**src/rtl/out_display.sv**
```systemverilog
// CPU output peripheral: latches an OUT value, converts it to BCD (double-dabble), drives 8 seven-segment digits and 18 LEDs.
// Optional two's-complement display with a leading minus sign when OUT_DISPLAY_SIGNED_EN is defined.
module out_display #(
  parameter int DATA_WIDTH     = 32,
  parameter int DIGITS         = 8,
  parameter int SEG_ACTIVE_LOW = 1
) (
  input  logic                  clock,
  input  logic                  reset,
  input  logic                  escreveOutput,
  input  logic [DATA_WIDTH-1:0] entrada,
  output logic                  haltOut,
  output logic [17:0]           leds,
  output logic [6:0]            hex0,
  output logic [6:0]            hex1,
  output logic [6:0]            hex2,
  output logic [6:0]            hex3,
  output logic [6:0]            hex4,
  output logic [6:0]            hex5,
  output logic [6:0]            hex6,
  output logic [6:0]            hex7
);

  localparam int BW = DIGITS * 4;
  localparam int CW = $clog2(DATA_WIDTH + 1);
  localparam logic [6:0] BLANK = (SEG_ACTIVE_LOW != 0) ? 7'h7F : 7'h00;
  localparam logic [6:0] DASH  = 7'h40;

  function automatic logic [63:0] pow10(input int n);
    logic [63:0] r;
    r = 64'd1;
    for (int i = 0; i < n; i++) r = r * 64'd10;
    return r;
  endfunction

`ifdef OUT_DISPLAY_SIGNED_EN
  localparam logic [63:0] LIMIT = pow10(DIGITS - 1) - 64'd1;
`else
  localparam logic [63:0] LIMIT = pow10(DIGITS) - 64'd1;
`endif

  // Active-high glyphs, bit0 = a .. bit6 = g
  function automatic logic [6:0] glyph(input logic [3:0] d);
    case (d)
      4'd0:    glyph = 7'h3F;
      4'd1:    glyph = 7'h06;
      4'd2:    glyph = 7'h5B;
      4'd3:    glyph = 7'h4F;
      4'd4:    glyph = 7'h66;
      4'd5:    glyph = 7'h6D;
      4'd6:    glyph = 7'h7D;
      4'd7:    glyph = 7'h07;
      4'd8:    glyph = 7'h7F;
      4'd9:    glyph = 7'h6F;
      default: glyph = 7'h00;
    endcase
  endfunction

  typedef enum logic [1:0] {IDLE, CONVERT, DONE} state_t;

  state_t                  state_reg, state_next;
  logic [DATA_WIDTH-1:0]   bin_reg;
  logic [BW-1:0]           bcd_reg;
  logic [CW-1:0]           cnt_reg;
  logic                    ovf_reg;
  logic [17:0]             leds_reg;
  logic [7:0][6:0]         disp_reg;
  logic [7:0][6:0]         disp_next;
  logic [BW-1:0]           bcd_adj;
  logic [DATA_WIDTH-1:0]   mag;
  logic                    ovf_in;
  int                      msd;

`ifdef OUT_DISPLAY_SIGNED_EN
  logic neg_in, neg_reg;
  always_comb begin
    neg_in = entrada[DATA_WIDTH-1];
    mag    = neg_in ? -entrada : entrada;
    // The most negative value negates to itself, so its top bit stays set
    ovf_in = (neg_in && mag[DATA_WIDTH-1]) || (64'(mag) > LIMIT);
  end
`else
  always_comb begin
    mag    = entrada;
    ovf_in = 64'(entrada) > LIMIT;
  end
`endif

  genvar gi;
  for (gi = 0; gi < DIGITS; gi++) begin : g_add3
    assign bcd_adj[gi*4 +: 4] = (bcd_reg[gi*4 +: 4] >= 4'd5) ? bcd_reg[gi*4 +: 4] + 4'd3
                                                              : bcd_reg[gi*4 +: 4];
  end

  always_comb begin
    msd = 0;
    for (int k = 0; k < DIGITS; k++)
      if (bcd_reg[k*4 +: 4] != 4'd0) msd = k;
  end

  for (gi = 0; gi < 8; gi++) begin : g_digit
    if (gi < DIGITS) begin : g_used
      logic [6:0] seg;
      always_comb begin
        seg = 7'h00;
        if (ovf_reg) seg = DASH;
        else if (gi <= msd) seg = glyph(bcd_reg[gi*4 +: 4]);
`ifdef OUT_DISPLAY_SIGNED_EN
        else if (neg_reg && (gi == msd + 1)) seg = DASH;
`endif
      end
      assign disp_next[gi] = (SEG_ACTIVE_LOW != 0) ? ~seg : seg;
    end else begin : g_blank
      assign disp_next[gi] = BLANK;
    end
  end

  always_comb begin
    state_next = state_reg;
    haltOut    = 1'b0;
    case (state_reg)
      IDLE: begin
        haltOut = escreveOutput & ~reset;
        if (escreveOutput) state_next = ovf_in ? DONE : CONVERT;
      end
      CONVERT: begin
        haltOut = 1'b1;
        if (cnt_reg == CW'(DATA_WIDTH - 1)) state_next = DONE;
      end
      DONE:    state_next = IDLE;
      default: state_next = IDLE;
    endcase
  end

  always_ff @(posedge clock or posedge reset) begin
    if (reset) begin
      state_reg <= IDLE;
      bin_reg   <= '0;
      bcd_reg   <= '0;
      cnt_reg   <= '0;
      ovf_reg   <= 1'b0;
      leds_reg  <= '0;
      disp_reg  <= {8{BLANK}};
`ifdef OUT_DISPLAY_SIGNED_EN
      neg_reg   <= 1'b0;
`endif
    end else begin
      state_reg <= state_next;
      case (state_reg)
        IDLE: if (escreveOutput) begin
          bin_reg  <= mag;
          leds_reg <= entrada[17:0];
          bcd_reg  <= '0;
          cnt_reg  <= '0;
          ovf_reg  <= ovf_in;
`ifdef OUT_DISPLAY_SIGNED_EN
          neg_reg  <= neg_in;
`endif
        end
        CONVERT: begin
          bcd_reg <= {bcd_adj[BW-2:0], bin_reg[DATA_WIDTH-1]};
          bin_reg <= {bin_reg[DATA_WIDTH-2:0], 1'b0};
          cnt_reg <= cnt_reg + 1'b1;
        end
        DONE:    disp_reg <= disp_next;
        default: ;
      endcase
    end
  end

  assign leds = leds_reg;
  assign hex0 = disp_reg[0];
  assign hex1 = disp_reg[1];
  assign hex2 = disp_reg[2];
  assign hex3 = disp_reg[3];
  assign hex4 = disp_reg[4];
  assign hex5 = disp_reg[5];
  assign hex6 = disp_reg[6];
  assign hex7 = disp_reg[7];

endmodule

```
**config.mk**
```make
export PLATFORM = ihp-sg13g2
export DESIGN_NAME = out_display
export DESIGN_NICKNAME = d
export VERILOG_FILES = /design/src/rtl/out_display.sv
export SDC_FILE = /design/constraint.sdc
export NUM_CORES = 1
export LEC_CHECK = 0
export BUFFER_PORTS_ARGS = -buffer_cell sg13g2_buf_2
export CAP_MARGIN = 20
export CORE_MARGIN = 25
export CORE_UTILIZATION = 50
export CTS_BUF_LIST = sg13g2_buf_8 sg13g2_buf_16
export DETAILED_ROUTE_END_ITERATION = 12
export PLACE_DENSITY = 0.74
export SYNTH_ARGS = -nofsm -noshare
export SYNTH_HDL_FRONTEND = slang
export SYNTH_SLANG_ARGS = --single-unit
```
**constraint.sdc**
```tcl
create_clock -name clock -period 4.4 [get_ports clock]
set_input_delay 0.22 -clock clock [delete_from_list [all_inputs] [get_ports clock]]
set_output_delay 0.22 -clock clock [all_outputs]
set_load 0.05 [all_outputs]
```
## After elaboration in Yosys (flattened, before gate mapping)

Memory sizes are Yosys's and may differ from the RTL's.
Index checks and enable logic that the tools add are counted.

- Register bits after elaboration: 147
- Memories kept: 8
- Output and inout bits: 75
- Logic and storage cells: 117
- Input bits: 35
- ROM bits: 896

- Magnitude comparators: 17
- Bitwise logic cells: 10
- Reductions and logical operators: 12
- Add/subtract/negate cells: 9
- Equality and inequality tests: 5
- Mux-type cells: 42

Memory list:

| name | depth | bits a word | rd ports | clocked after memory_dff | wr ports | line | RTL |
|---|---|---|---|---|---|---|---|
| (no name shown) | 16 | 7 | 1 | 0 | 0 | 44 | `case (d)` |
| (no name shown) | 16 | 7 | 1 | 0 | 0 | 44 |  |
| (no name shown) | 16 | 7 | 1 | 0 | 0 | 44 |  |
| (no name shown) | 16 | 7 | 1 | 0 | 0 | 44 |  |
| (no name shown) | 16 | 7 | 1 | 0 | 0 | 44 |  |
| (no name shown) | 16 | 7 | 1 | 0 | 0 | 44 |  |
| 2 more memories | n/a | n/a | n/a | n/a | n/a | n/a |  |

Operators with widths:

| operator | count |
|---|---|
| $mux 32 | 8 |
| $le 4x32->1 const A | 4 |
| $pmux 32 s2 | 2 |
| $mux 7 | 16 |
| $le 3x32->1 const A | 2 |
| $not 7->7 | 8 |
| $ge 4x3->1 const B | 8 |
| $gt 32x27->1 const B | 1 |
| $le 1x32->1 const A | 1 |
| $le 2x32->1 const A | 1 |
| $add 4x2->4 const B | 7 |
| $mux 4 | 7 |
| $reduce_bool 4->1 | 7 |
| $pmux 6 s2 | 1 |
| $add 6x1->6 const B | 1 |
| $eq 6x5->1 const B | 1 |
| $mux 2 | 3 |
| $mux 6 | 1 |
| $reduce_and 2->1 | 3 |
| $ne 2x2->1 const B | 2 |
| $pmux 2 s2 | 1 |
| $add 3x2->3 const B | 1 |
| $mux 3 | 1 |
| $eq 2x1->1 const B | 1 |
| 7 further kinds | 7 |

## Longest topological paths before layout

Gate-level depths: netlist of the first run.

- Depth in word-level cells: 12
- Depth in mapped cells: 8
- Mapped depth without buffers: 5

## Least setup slack after synthesis of the first run

OpenSTA, ideal clock, no wires.

- Path kind: input to output
- Start: input port reset
- End: output port haltOut
- Buffers on the path: 0
- Setup slack: 1101 ps
- Data required time: 4180 ps
- Data arrival time: 3079 ps
- Cell stages on the path: 3
- Path through: inv_1 a21oi_1 nor2_1

- Cells in the longest elaborated chain, start to end: 3

RTL lines:

| what | line | RTL |
|---|---|---|
| from (decl) | 9 | `input logic reset,` |
| $not 1->1 | 123 | `haltOut = escreveOutput & ~reset;` |
| $and 1x1->1 | 123 |  |
| $pmux 1 s2 | 121 | `case (state_reg)` |
| to (decl) | 12 | `output logic haltOut,` |

No other way between the ends.

## Worst setup path in the final report of the first run

- Start: register bcd_reg[28]
- End: register disp_reg (netlist bit hex3[4])

- Cells in the longest elaborated chain, start to end: 6

RTL lines:

| what | line | RTL |
|---|---|---|
| from (decl) | 63 | `logic [BW-1:0] bcd_reg;` |
| from (signal assigned) | 161 | `bcd_reg <= {bcd_adj[BW-2:0], bin_reg[DATA_WIDTH-1]};` |
| $reduce_bool 4->1 | 98 | `if (bcd_reg[k*4 +: 4] != 4'd0) msd = k;` |
| $mux 32 | 98 |  |
| $le 3x32->1 | 107 | `else if (gi <= msd) seg = glyph(bcd_reg[gi*4 +: 4]);` |
| $mux 7 | 107 |  |
| $mux 7 | 106 | `if (ovf_reg) seg = DASH;` |
| $not 7->7 | 112 | `assign disp_next[gi] = (SEG_ACTIVE_LOW != 0) ? ~seg : seg;` |
| to (signal assigned) | 143 | `disp_reg <= {8{BLANK}};` |
| to (signal assigned) | 165 | `DONE: disp_reg <= disp_next;` |
| to (decl) | 67 | `logic [7:0][6:0] disp_reg;` |

No other way between the ends.
A chain may end at the register's enable or synchronous reset.

==> flow_metrics.py, run 1 <==
metrics = {
    "yosys": {
        "yosysWarnings": 1,
        "netlist_area_mm2": 0.01423,
        "yosysMostFrequentCell": "o21ai_1",
        "synthTopCellsByArea": "dfrbpq_1, o21ai_1, nand2_1, a21oi_1, inv_1",
        "avgSynthCellArea_um2": 15.23,
        "synth_top_area_cell": "dfrbpq_1",
        "syn_inst": 934,
        "synth_common_cells": "o21ai_1, dfrbpq_1, nand2_1, inv_1, a21oi_1",
        "netlist.area_leader.share_pct": 50.62,
        "ys_seq_elements": 147,
        "ys_seq_area_share_pct": 50.62,
        "ys.flop_type": "dfrbpq_1",
        "synth_nets": 969,
        "synth_cell_types": 31,
    },
    "floorplanning": {
        "dieArea_mm2": 0.04782,
        "initial_utilization_pct": 50.92,
        "rows": 44,
        "dieHeight_um": 218.7,
        "core-area_mm2": 0.02794,
        "n_tap_cell": 0,
        "io_pins": 110,
        "die_w_um": 218.7,
    },
    "detailed_routing": {
        "num_vias": 6741,
        "vias_per_cell": 5.971,
        "drt-wirelength-per-cell_um": 23.63,
        "ant_nets": 0,
        "metal3WireLength_um": 12550,
        "routed_wl_um": 26680,
        "drt_first_pass_iters": 4,
        "metal4_length_um": 735,
        "drc_errors": 0,
        "metal2_length_um": 13390,
        "drtIter0Drc": 297,
    },
    "setup_path": {
        "critPathKind": "reg2reg",
        "cpPeakStageDelay_ps": 470,
        "start_kind": "flop",
        "rr_startpoint": "bcd_reg[28]",
        "critPathArrivalTime_ps": 2000,
        "cp_slowest_cell": "nand4_1",
        "cp.required_ps": 4650,
        "path_max_fanout": 7,
        "cp-startpoint": "bcd_reg[28]",
        "worstPathCellList": "nor4_1, nand4_1, o21ai_1, a21o_1, o21ai_1",
        "cpMostUsedCell": "o21ai_1",
        "endpoint_kind": "flop",
    },
    "clock_tree": {
        "clockRootBuffer": "buf_8",
        "clkTransAtPathRegs_ps": 30,
        "post_cts_resized": 0,
        "clock_path_buffers": 3,
        "cts_setup_buffers": 0,
        "clkSinkCount": 147,
        "numCtsBuffers": 49,
        "htreeDepth": 5,
        "clock_latency_ps": 370,
        "cts-hold-fix-buffers": 0,
        "cts_tree": "done",
    },
    "sta": {
        "hold_ws_ps": 51.47,
        "slew_violations": 0,
        "tns_ps": 0,
        "slew_headroom_pct": 80.04,
        "hold_viol_final": 0,
        "fin_skew_ps": 7.403,
        "finalCritPeriodShare_pct": 39.76,
        "setup_viol": 0,
        "fmax_ghz": 0.5716,
        "drv_fanout": 1,
        "worst_pin_slew_ps": 500.6,
        "rsz0062_at_grt": "false",
        "finalCriticalPeriod_ps": 1750,
    },
    "power_and_ir_drop": {
        "power_density_mw_per_mm2": 231.3,
        "ir_drop_mv": 2.938,
        "total_power_uw": 3885,
        "p_leak_uw": 0.8034,
    },
    "hold_path": {
        "hold_class": "in2reg",
        "min_from": "entrada[3]",
    },
    "global_route": {
        "antenna_found_initial": 0,
        "grt_pass1_wl_um": 42540,
        "overflow": 0,
        "grt_usage_pct": 7.428,
        "grt_max_degree": 17,
        "grt_pass1_vias": 6818,
    },
    "placement": {
        "gp_congestion": 0.5358,
        "port_buffers": 109,
        "hpwlAfterDp_um": 20230,
    },
    "layout": {
        "fillers": 1459,
        "diodes": 0,
        "synthToLayoutAreaGrowth_pct": 18.08,
        "nNetsFinal": 1153,
        "fin_util_pct": 60.12,
        "layout-drive-gt1-share_pct": 14.70,
    },
    "status": {
        "violations": "max-fanout violations",
        "status": "complete, but fails checks",
    },
    "run": {
        "drv_cap": 0,
    },
}
[placed cells by master, fill, tap and decap left out]
cell type / n
buf_16: 16
inv_1: 104
a221oi_1: 1
or2_1: 11
a22oi_1: 25
buf_2: 109
nand4_1: 7
o21ai_1: 155
and4_1: 3
nand2_1: 135
buf_1: 102
xor2_1: 9
nor3_1: 15
buf_8: 33
nand3b_1: 2
a21oi_1: 82
or3_2: 1
nand2b_1: 13
and3_1: 1
nor2b_1: 2
and2_1: 30
nor2_2: 5
nor4_2: 2
xnor2_1: 10
a21o_1: 13
nor2_1: 40
nor4_1: 6
mux2_1: 24
nand3_1: 26
dfrbpq_1: 147
[stage by stage]
stage	instances	worst slack, ps	cell area [um2]
3_3_place_gp	1067	2625	15220
3_5_place_dp	1067	2628	15220
4_1_cts	1129	2604	16800
6_report	1129	2650	16800
2_1_floorplan	934	1101	14230
5_1_grt	1129	2513	16800
[worst paths after layout]
kind / endpoint / slack [ps] / cells past startpoint
max: hex3[4] / 2650 / 5
min: leds[3] / 50 / 2
max reg2reg: hex3[4] / 2650 / 5
min reg2reg: hex2[1] / 280 / 2
max in group asynchronous: bin_reg[0] / 3070 / 7
min in group asynchronous: bin_reg[22] / 350 / 3
[critical path, delay by kind of cell (launching register included)]
| family | cells | cell delay (ps) |
|---|---|---|
| DFF | 1 | 220 |
| AOI/OAI and AO/OA | 3 | 660 |
| and+or+nand+nor | 2 | 750 |
[layer usage]
metal,track usage [%],part of all wire [%]
Metal2,17.55,50
Metal3,12.41,47
Metal4,0.3028,2.8
Metal5,0,0.011
[power breakdown]
part           switching [uW]  internal [uW]
registers                40.9           1950
clock network             471           1090
logic                     230            106
[logic make-up (layout without fill, tap and decap cells)]
family / after synthesis / in the layout / synth area share [%]
xor gates and xnor gates: 19 / 19 / 1.939
AOI/OAI and AO/OA: 276 / 276 / 18.28
DFF: 147 / 147 / 50.62
buffers and inverters: 169 / 364 / 8.622
and+or+nand+nor: 299 / 299 / 17.47
muxes: 24 / 24 / 3.061
[cell type report]
cell class | count | area (um2) | share of cell area (%)
Clock inverter | 13 | 70.76 | 0.4212
Sequential cell | 147 | 7201 | 42.87
Timing Repair Buffer | 211 | 1729 | 10.29
Inverter | 91 | 495.3 | 2.948
Clock buffer | 49 | 1504 | 8.953
Multi-Input combinational cell | 618 | 5799 | 34.52
(Power assumes the default switching activity.)
==> run 2: changes to the inputs <==
Clock period 4.4 ns to 1.85 ns, I/O delays scaled along.
==> run 2 against run 1 <==
Compared with the run above:
- the flow still finishes with violations (max-fanout violations)
- critical path type unchanged
- via count up 2.4%
- register-to-register slack worse by 2200 ps
- maximum frequency up 23%
==> flow_metrics.py, run 2 (same netlist as run 1, synthesis figures left out) <==
metrics = {
    "status": {
        "status": "complete, but fails checks",
        "violations": "max-fanout violations",
    },
    "layout": {
        "final_cell_mix": "o21ai_1, dfrbpq_1, nand2_1",
        "layout_commonest_cell": "o21ai_1",
        "fillers": 1410,
        "synthToLayoutAreaGrowth_pct": 22.48,
        "seq_area_mm2": 0.007201,
        "diodes": 0,
        "fin_area_mm2": 0.01743,
        "nNetsFinal": 1198,
        "layout-drive-gt1-share_pct": 14.40,
        "multi_input_area_mm2": 0.005799,
        "fin_util_pct": 62.36,
    },
    "sta": {
        "slew_headroom_pct": 78.70,
        "fmax_ghz": 0.7005,
        "hold_viol_final": 0,
        "slew_violations": 0,
        "finalCritPeriodShare_pct": 77.16,
        "fin_skew_ps": 5.353,
        "worst_pin_slew_ps": 534.0,
        "finalCriticalPeriod_ps": 1428,
        "rsz0062_at_grt": "false",
        "setup_viol": 0,
        "hold_ws_ps": 36.02,
        "tns_ps": 0,
        "drv_fanout": 1,
    },
    "hold_path": {
        "hold_class": "in2reg",
    },
    "detailed_routing": {
        "ant_nets": 0,
        "routed_wl_um": 27400,
        "num_vias": 6906,
        "vias_per_cell": 5.882,
        "drtIter0Drc": 348,
        "drc_errors": 0,
        "drt-wirelength-per-cell_um": 23.34,
        "drt_first_pass_iters": 4,
    },
    "global_route": {
        "grt_pass1_wl_um": 43780,
        "overflow": 0,
        "grt_max_degree": 17,
        "grt_usage_pct": 7.612,
        "antenna_found_initial": 0,
        "grt_pass1_vias": 7088,
    },
    "floorplanning": {
        "core-area_mm2": 0.02794,
        "io_pins": 110,
        "initial_utilization_pct": 50.92,
        "n_tap_cell": 0,
        "die_w_um": 218.7,
        "dieHeight_um": 218.7,
        "dieArea_mm2": 0.04782,
        "rows": 44,
    },
    "setup_path": {
        "endpoint_kind": "flop",
        "critPathArrivalTime_ps": 1680,
        "cp.required_ps": 2100,
        "path_max_fanout": 5,
        "critPathKind": "reg2reg",
        "start_kind": "flop",
    },
    "clock_tree": {
        "clkTransAtPathRegs_ps": 30,
        "clock_latency_ps": 370,
        "clockRootBuffer": "buf_8",
        "clock_path_buffers": 3,
        "cts_setup_buffers": 0,
        "clkSinkCount": 147,
        "numCtsBuffers": 49,
        "cts_tree": "done",
        "htreeDepth": 5,
        "post_cts_resized": 0,
    },
    "power_and_ir_drop": {
        "power_density_mw_per_mm2": 531.5,
        "pwr-share-comb_pct": 9.1,
        "switchingPower_uw": 1748,
        "pwr-share-clk_pct": 39.7,
        "total_power_uw": 9261,
        "p_int_uw": 7513,
        "pwr-share-seq_pct": 51.1,
        "p_leak_uw": 0.7788,
        "ir_drop_mv": 10.32,
        "netSwitchingFraction_pct": 18.87,
    },
    "run": {
        "drv_cap": 0,
    },
    "placement": {
        "placed_area_mm2": 0.01533,
        "port_buffers": 109,
        "gp_congestion": 0.5411,
        "hpwlAfterDp_um": 20370,
    },
}
-- run 2: final cells by class --
type / count / area share (%)
clock buffer: 49 / 8.632
clock inverter: 13 / 0.4061
inverter: 91 / 2.874
multi-input combinational: 618 / 33.28
sequential: 147 / 41.33
timing repair buffer: 256 / 13.48
-- run 2: repair_timing --
action,4_1_cts,5_1_grt
endpoints found under the hold margin,50,0
setup endpoints to repair,0,0
hold buffers,32,0
-- run 2: metal layers --
layer | wire [um] | GRT usage (%) | up-vias | part of all wire, %
Metal5 | 0 | 0 | - | 0
Metal4 | 495 | 0.1835 | 0 | 1.8
Metal3 | 12310 | 12.29 | 82 | 45
Metal2 | 14600 | 18.66 | 3130 | 53
Metal1 | - | - | 3694 | -
-- run 2: path summary, 6_finish.rpt --
kind | from | endpoint | slack, ps | cells after the start
min in group asynchronous | reset | bin_reg[26] | 340 | 3
hold / removal | entrada[31] | bin_reg[31] | 40 | 3
setup reg to reg | bcd_reg[31] | hex3[5] | 420 | 6
hold reg to reg | hex3[0] | hex3[0] | 280 | 2
max in group asynchronous | reset | hex0[5] | 870 | 6
setup / recovery | bcd_reg[31] | hex3[5] | 420 | 6
-- run 2: power by group through the flow --
stage / clock, uW / sequential, uW / combinational (uW)
floorplan: 0 / 4850 / 444
global placement: 0 / 4760 / 797
detailed placement: 0 / 4770 / 811
CTS: 3720 / 4740 / 852
global route: 3860 / 4760 / 918
finish: 3680 / 4740 / 845
-- run 2: worst max-delay path: stages (launching register included) --
cell and delay [ps]:
dfrbpq_1 210, nor4_1 230, nand4_1 240, buf_1 170
o21ai_1 200, buf_1 170, o21ai_1 80
-- run 2: stage by stage --
step	setup slack [ps]	instances
after global routing	264.3	1174
final	422.4	1174
after global placement	444.4	1080
after CTS	412.8	1174
after detailed placement	405.7	1080
after floorplan	585.3	934
==> run 3: changes to the inputs <==
Settings changed: ABC_AREA set to 1.
Clock period 1.85 ns to 1.35 ns, I/O delays scaled along.
==> run 3 against run 2 <==
Compared with the run above:
- wire length shrank 0.21%
- first-iteration DRC count down 11%
- clock-buffer cell count unchanged
- the flow still finishes with violations (max-fanout violations)
- critical endpoint is now haltOut
- sequential share of layout area grew 0.98 points
- utilization is 1.4 points higher
==> flow_metrics.py, run 3 <==
metrics = {
    "setup_path": {
        "r2r_slack_ps": 110,
        "crit_family": "buffers and inverters",
        "worstPathCellList": "inv_1, nor2_2, buf_2, buf_2, a21o_1, buf_4",
        "r2r-end": "hex5[1]",
        "cpPeakStageDelay_ps": 220,
        "critPathArrivalTime_ps": 1190,
        "cpMostUsedCell": "buf_2",
        "critPathBufInv": 4,
        "cp.required_ps": 1280,
        "critPathKind": "reg2out",
        "critPathCapture": "haltOut",
        "rr_worst_depth": 7,
        "cp-startpoint": "state_reg[0]",
        "cp_slowest_cell": "dfrbpq_1",
        "endpoint_kind": "primary output",
        "path_max_fanout": 6,
        "path_depth": 6,
        "rr_startpoint": "bcd_reg[25]",
        "start_kind": "flop",
    },
    "detailed_routing": {
        "vias_per_cell": 5.634,
        "metal2_length_um": 15010,
        "ant_nets": 0,
        "drc_errors": 0,
        "drtIter0Drc": 308,
        "metal3WireLength_um": 11920,
        "metal4_length_um": 404,
        "drt-wirelength-per-cell_um": 23.17,
        "routed_wl_um": 27350,
        "num_vias": 6648,
        "highest_layer": "Metal5",
        "drt_first_pass_iters": 4,
    },
    "yosys": {
        "synth_top_area_cell": "dfrbpq_1",
        "synthSimpleGateAreaFrac_pct": 17.15,
        "synth_cell_types": 28,
        "synth_compound_area_share_pct": 16.99,
        "netlist.area_leader.share_pct": 53.04,
        "muxShareOfSynthArea_pct": 2.138,
        "synth_xor_area_share_pct": 0.3207,
        "yosysWarnings": 1,
        "syn_inst": 927,
        "ys_seq_area_share_pct": 53.04,
        "ys.flop_type": "dfrbpq_1",
        "synth_common_cells": "inv_1, dfrbpq_1, nand2_1, o21ai_1, a21oi_1",
        "ys_seq_elements": 147,
        "synth_comb_area_leader": "simple AND/OR/NAND/NOR gates",
        "synth_nets": 962,
        "yosysMostFrequentCell": "inv_1",
        "synthTopCellsByArea": "dfrbpq_1, o21ai_1, inv_1, nand2_1, a21oi_1",
        "avgSynthCellArea_um2": 14.65,
        "netlist_area_mm2": 0.01358,
    },
    "floorplanning": {
        "io_pins": 110,
        "initial_utilization_pct": 50.89,
        "dieHeight_um": 214.8,
        "core-area_mm2": 0.02668,
        "die_w_um": 214.8,
        "n_tap_cell": 0,
        "dieArea_mm2": 0.04614,
        "rows": 43,
    },
    "global_route": {
        "overflow": 0,
        "grt_max_degree": 17,
        "grt_pass1_wl_um": 43110,
        "grt_pass1_vias": 6814,
        "antenna_found_initial": 0,
        "grt_usage_pct": 7.954,
    },
    "layout": {
        "synthToLayoutAreaGrowth_pct": 25.36,
        "final_cell_mix": "inv_1, dfrbpq_1, nand2_1",
        "diodes": 0,
        "nNetsFinal": 1204,
        "layout-drive-gt1-share_pct": 16.36,
        "fin_util_pct": 63.80,
        "layout_commonest_cell": "inv_1",
        "fillers": 1342,
        "fin_area_mm2": 0.01702,
    },
    "power_and_ir_drop": {
        "power_density_mw_per_mm2": 681.4,
        "ir_drop_mv": 12.40,
        "p_leak_uw": 0.7246,
    },
    "clock_tree": {
        "numCtsBuffers": 49,
        "clkTransAtPathRegs_ps": 30,
        "htreeDepth": 5,
        "clkSinkCount": 147,
        "clock_path_buffers": 3,
        "clock_latency_ps": 370,
        "clockRootBuffer": "buf_8",
        "cts_tree": "done",
    },
    "run": {
        "drv_cap": 0,
    },
    "sta": {
        "drv_fanout": 1,
        "worst_pin_slew_ps": 297.6,
        "rsz0062_at_grt": "true",
        "hold_viol_final": 0,
        "finalCritPeriodShare_pct": 92.99,
        "setup_viol": 0,
        "slew_headroom_pct": 88.13,
        "fin_skew_ps": 5.190,
        "slew_violations": 0,
        "fmax_ghz": 0.7966,
        "finalCriticalPeriod_ps": 1255,
        "hold_ws_ps": 156.7,
    },
    "placement": {
        "placed_area_mm2": 0.01486,
        "gp_congestion": 0.5294,
        "hpwlAfterDp_um": 20500,
        "port_buffers": 109,
    },
    "hold_path": {
        "hold_class": "in2reg",
    },
    "status": {
        "status": "complete, but fails checks",
        "violations": "max-fanout violations",
    },
}
-- run 3: cell count changes after synthesis, moves of 9 or more --
cell,before,now
buf_1,57,27
nor2_1,40,78
o21ai_1,155,113
xor2_1,9,0
a22oi_1,25,42
inv_1,91,178
and2_1,30,5
or2_1,11,0
-- run 3: repair_timing --
| action | 4_1_cts | 5_1_grt |
|---|---|---|
| gates resized for setup | 2 | 6 |
| pin swaps | 0 | 1 |
| endpoints found under the setup margin | 1 | 10 |
| hold endpoints to repair | 52 | 0 |
| hold buffers | 33 | 0 |
| setup buffers | 0 | 3 |
-- run 3: layout make-up --
type / instances / area (um2) / share of cell area, %
multi-input cells: 555 / 4984 / 29.28
clock buffers: 49 / 1504 / 8.836
repair buffers: 233 / 2237 / 13.14
inverters: 183 / 1025 / 6.022
clock inverters: 13 / 70.76 / 0.4157
flip-flops and latches: 147 / 7201 / 42.30
-- run 3: power breakdown --
group / internal, uW / total, uW / switching, uW
registers: 5880 / 5930 / 43.1
clock network: 3540 / 5040 / 1510
logic: 252 / 626 / 374
total: 9670 / 11600 / 1920
-- run 3: logic make-up (layout without fill, tap and decap cells) --
logic type             count (synthesis)  count (layout)
AO/OA/AOI/OAI                        244             244
XOR/XNOR                               3               3
buffers and inverters                225             478
flip-flops                           147             147
multiplexers                          16              16
AND/OR/NAND/NOR                      292             292
-- run 3: metrics by stage --
| step | instances | setup TNS [ps] | total power, uW | setup WS (ps) |
|---|---|---|---|---|
| global placement | 1082 | 0 | 6516 | 105.2 |
| detailed placement | 1082 | 0 | 6524 | 80.98 |
| floorplan | 927 | 0 | 6333 | 275.3 |
| CTS | 1177 | 0 | 11650 | 17.47 |
| global route | 1180 | -30.20 | 11930 | -24.98 |
| finish | 1180 | 0 | 11600 | 94.63 |
-- run 3: per-layer routing --
| layer | up-vias | GRT usage, % |
|---|---|---|
| Metal5 | - | 0 |
| Metal4 | 4 | 0.01923 |
| Metal3 | 94 | 12.39 |
| Metal2 | 2945 | 20.23 |
| Metal1 | 3605 | - |
-- run 3: worst min-delay path by stage --
stage	depth (start not counted)	start	end	slack (ps)
2_1_floorplan	2	entrada[0]	bin_reg[0]	180
3_3_place_gp	3	entrada[16]	leds[16]	260
3_5_place_dp	2	entrada[2]	leds[2]	270
4_1_cts	5	escreveOutput	bcd_reg[29]	140
5_1_grt	5	escreveOutput	bcd_reg[29]	170
6_report	5	escreveOutput	bcd_reg[29]	160
-- run 3: worst min-delay path, cell delays in order --
cell	delay [ps]
buf_2	50
o21ai_1	120
buf_1	160
nand2_1	50
o21ai_1	40
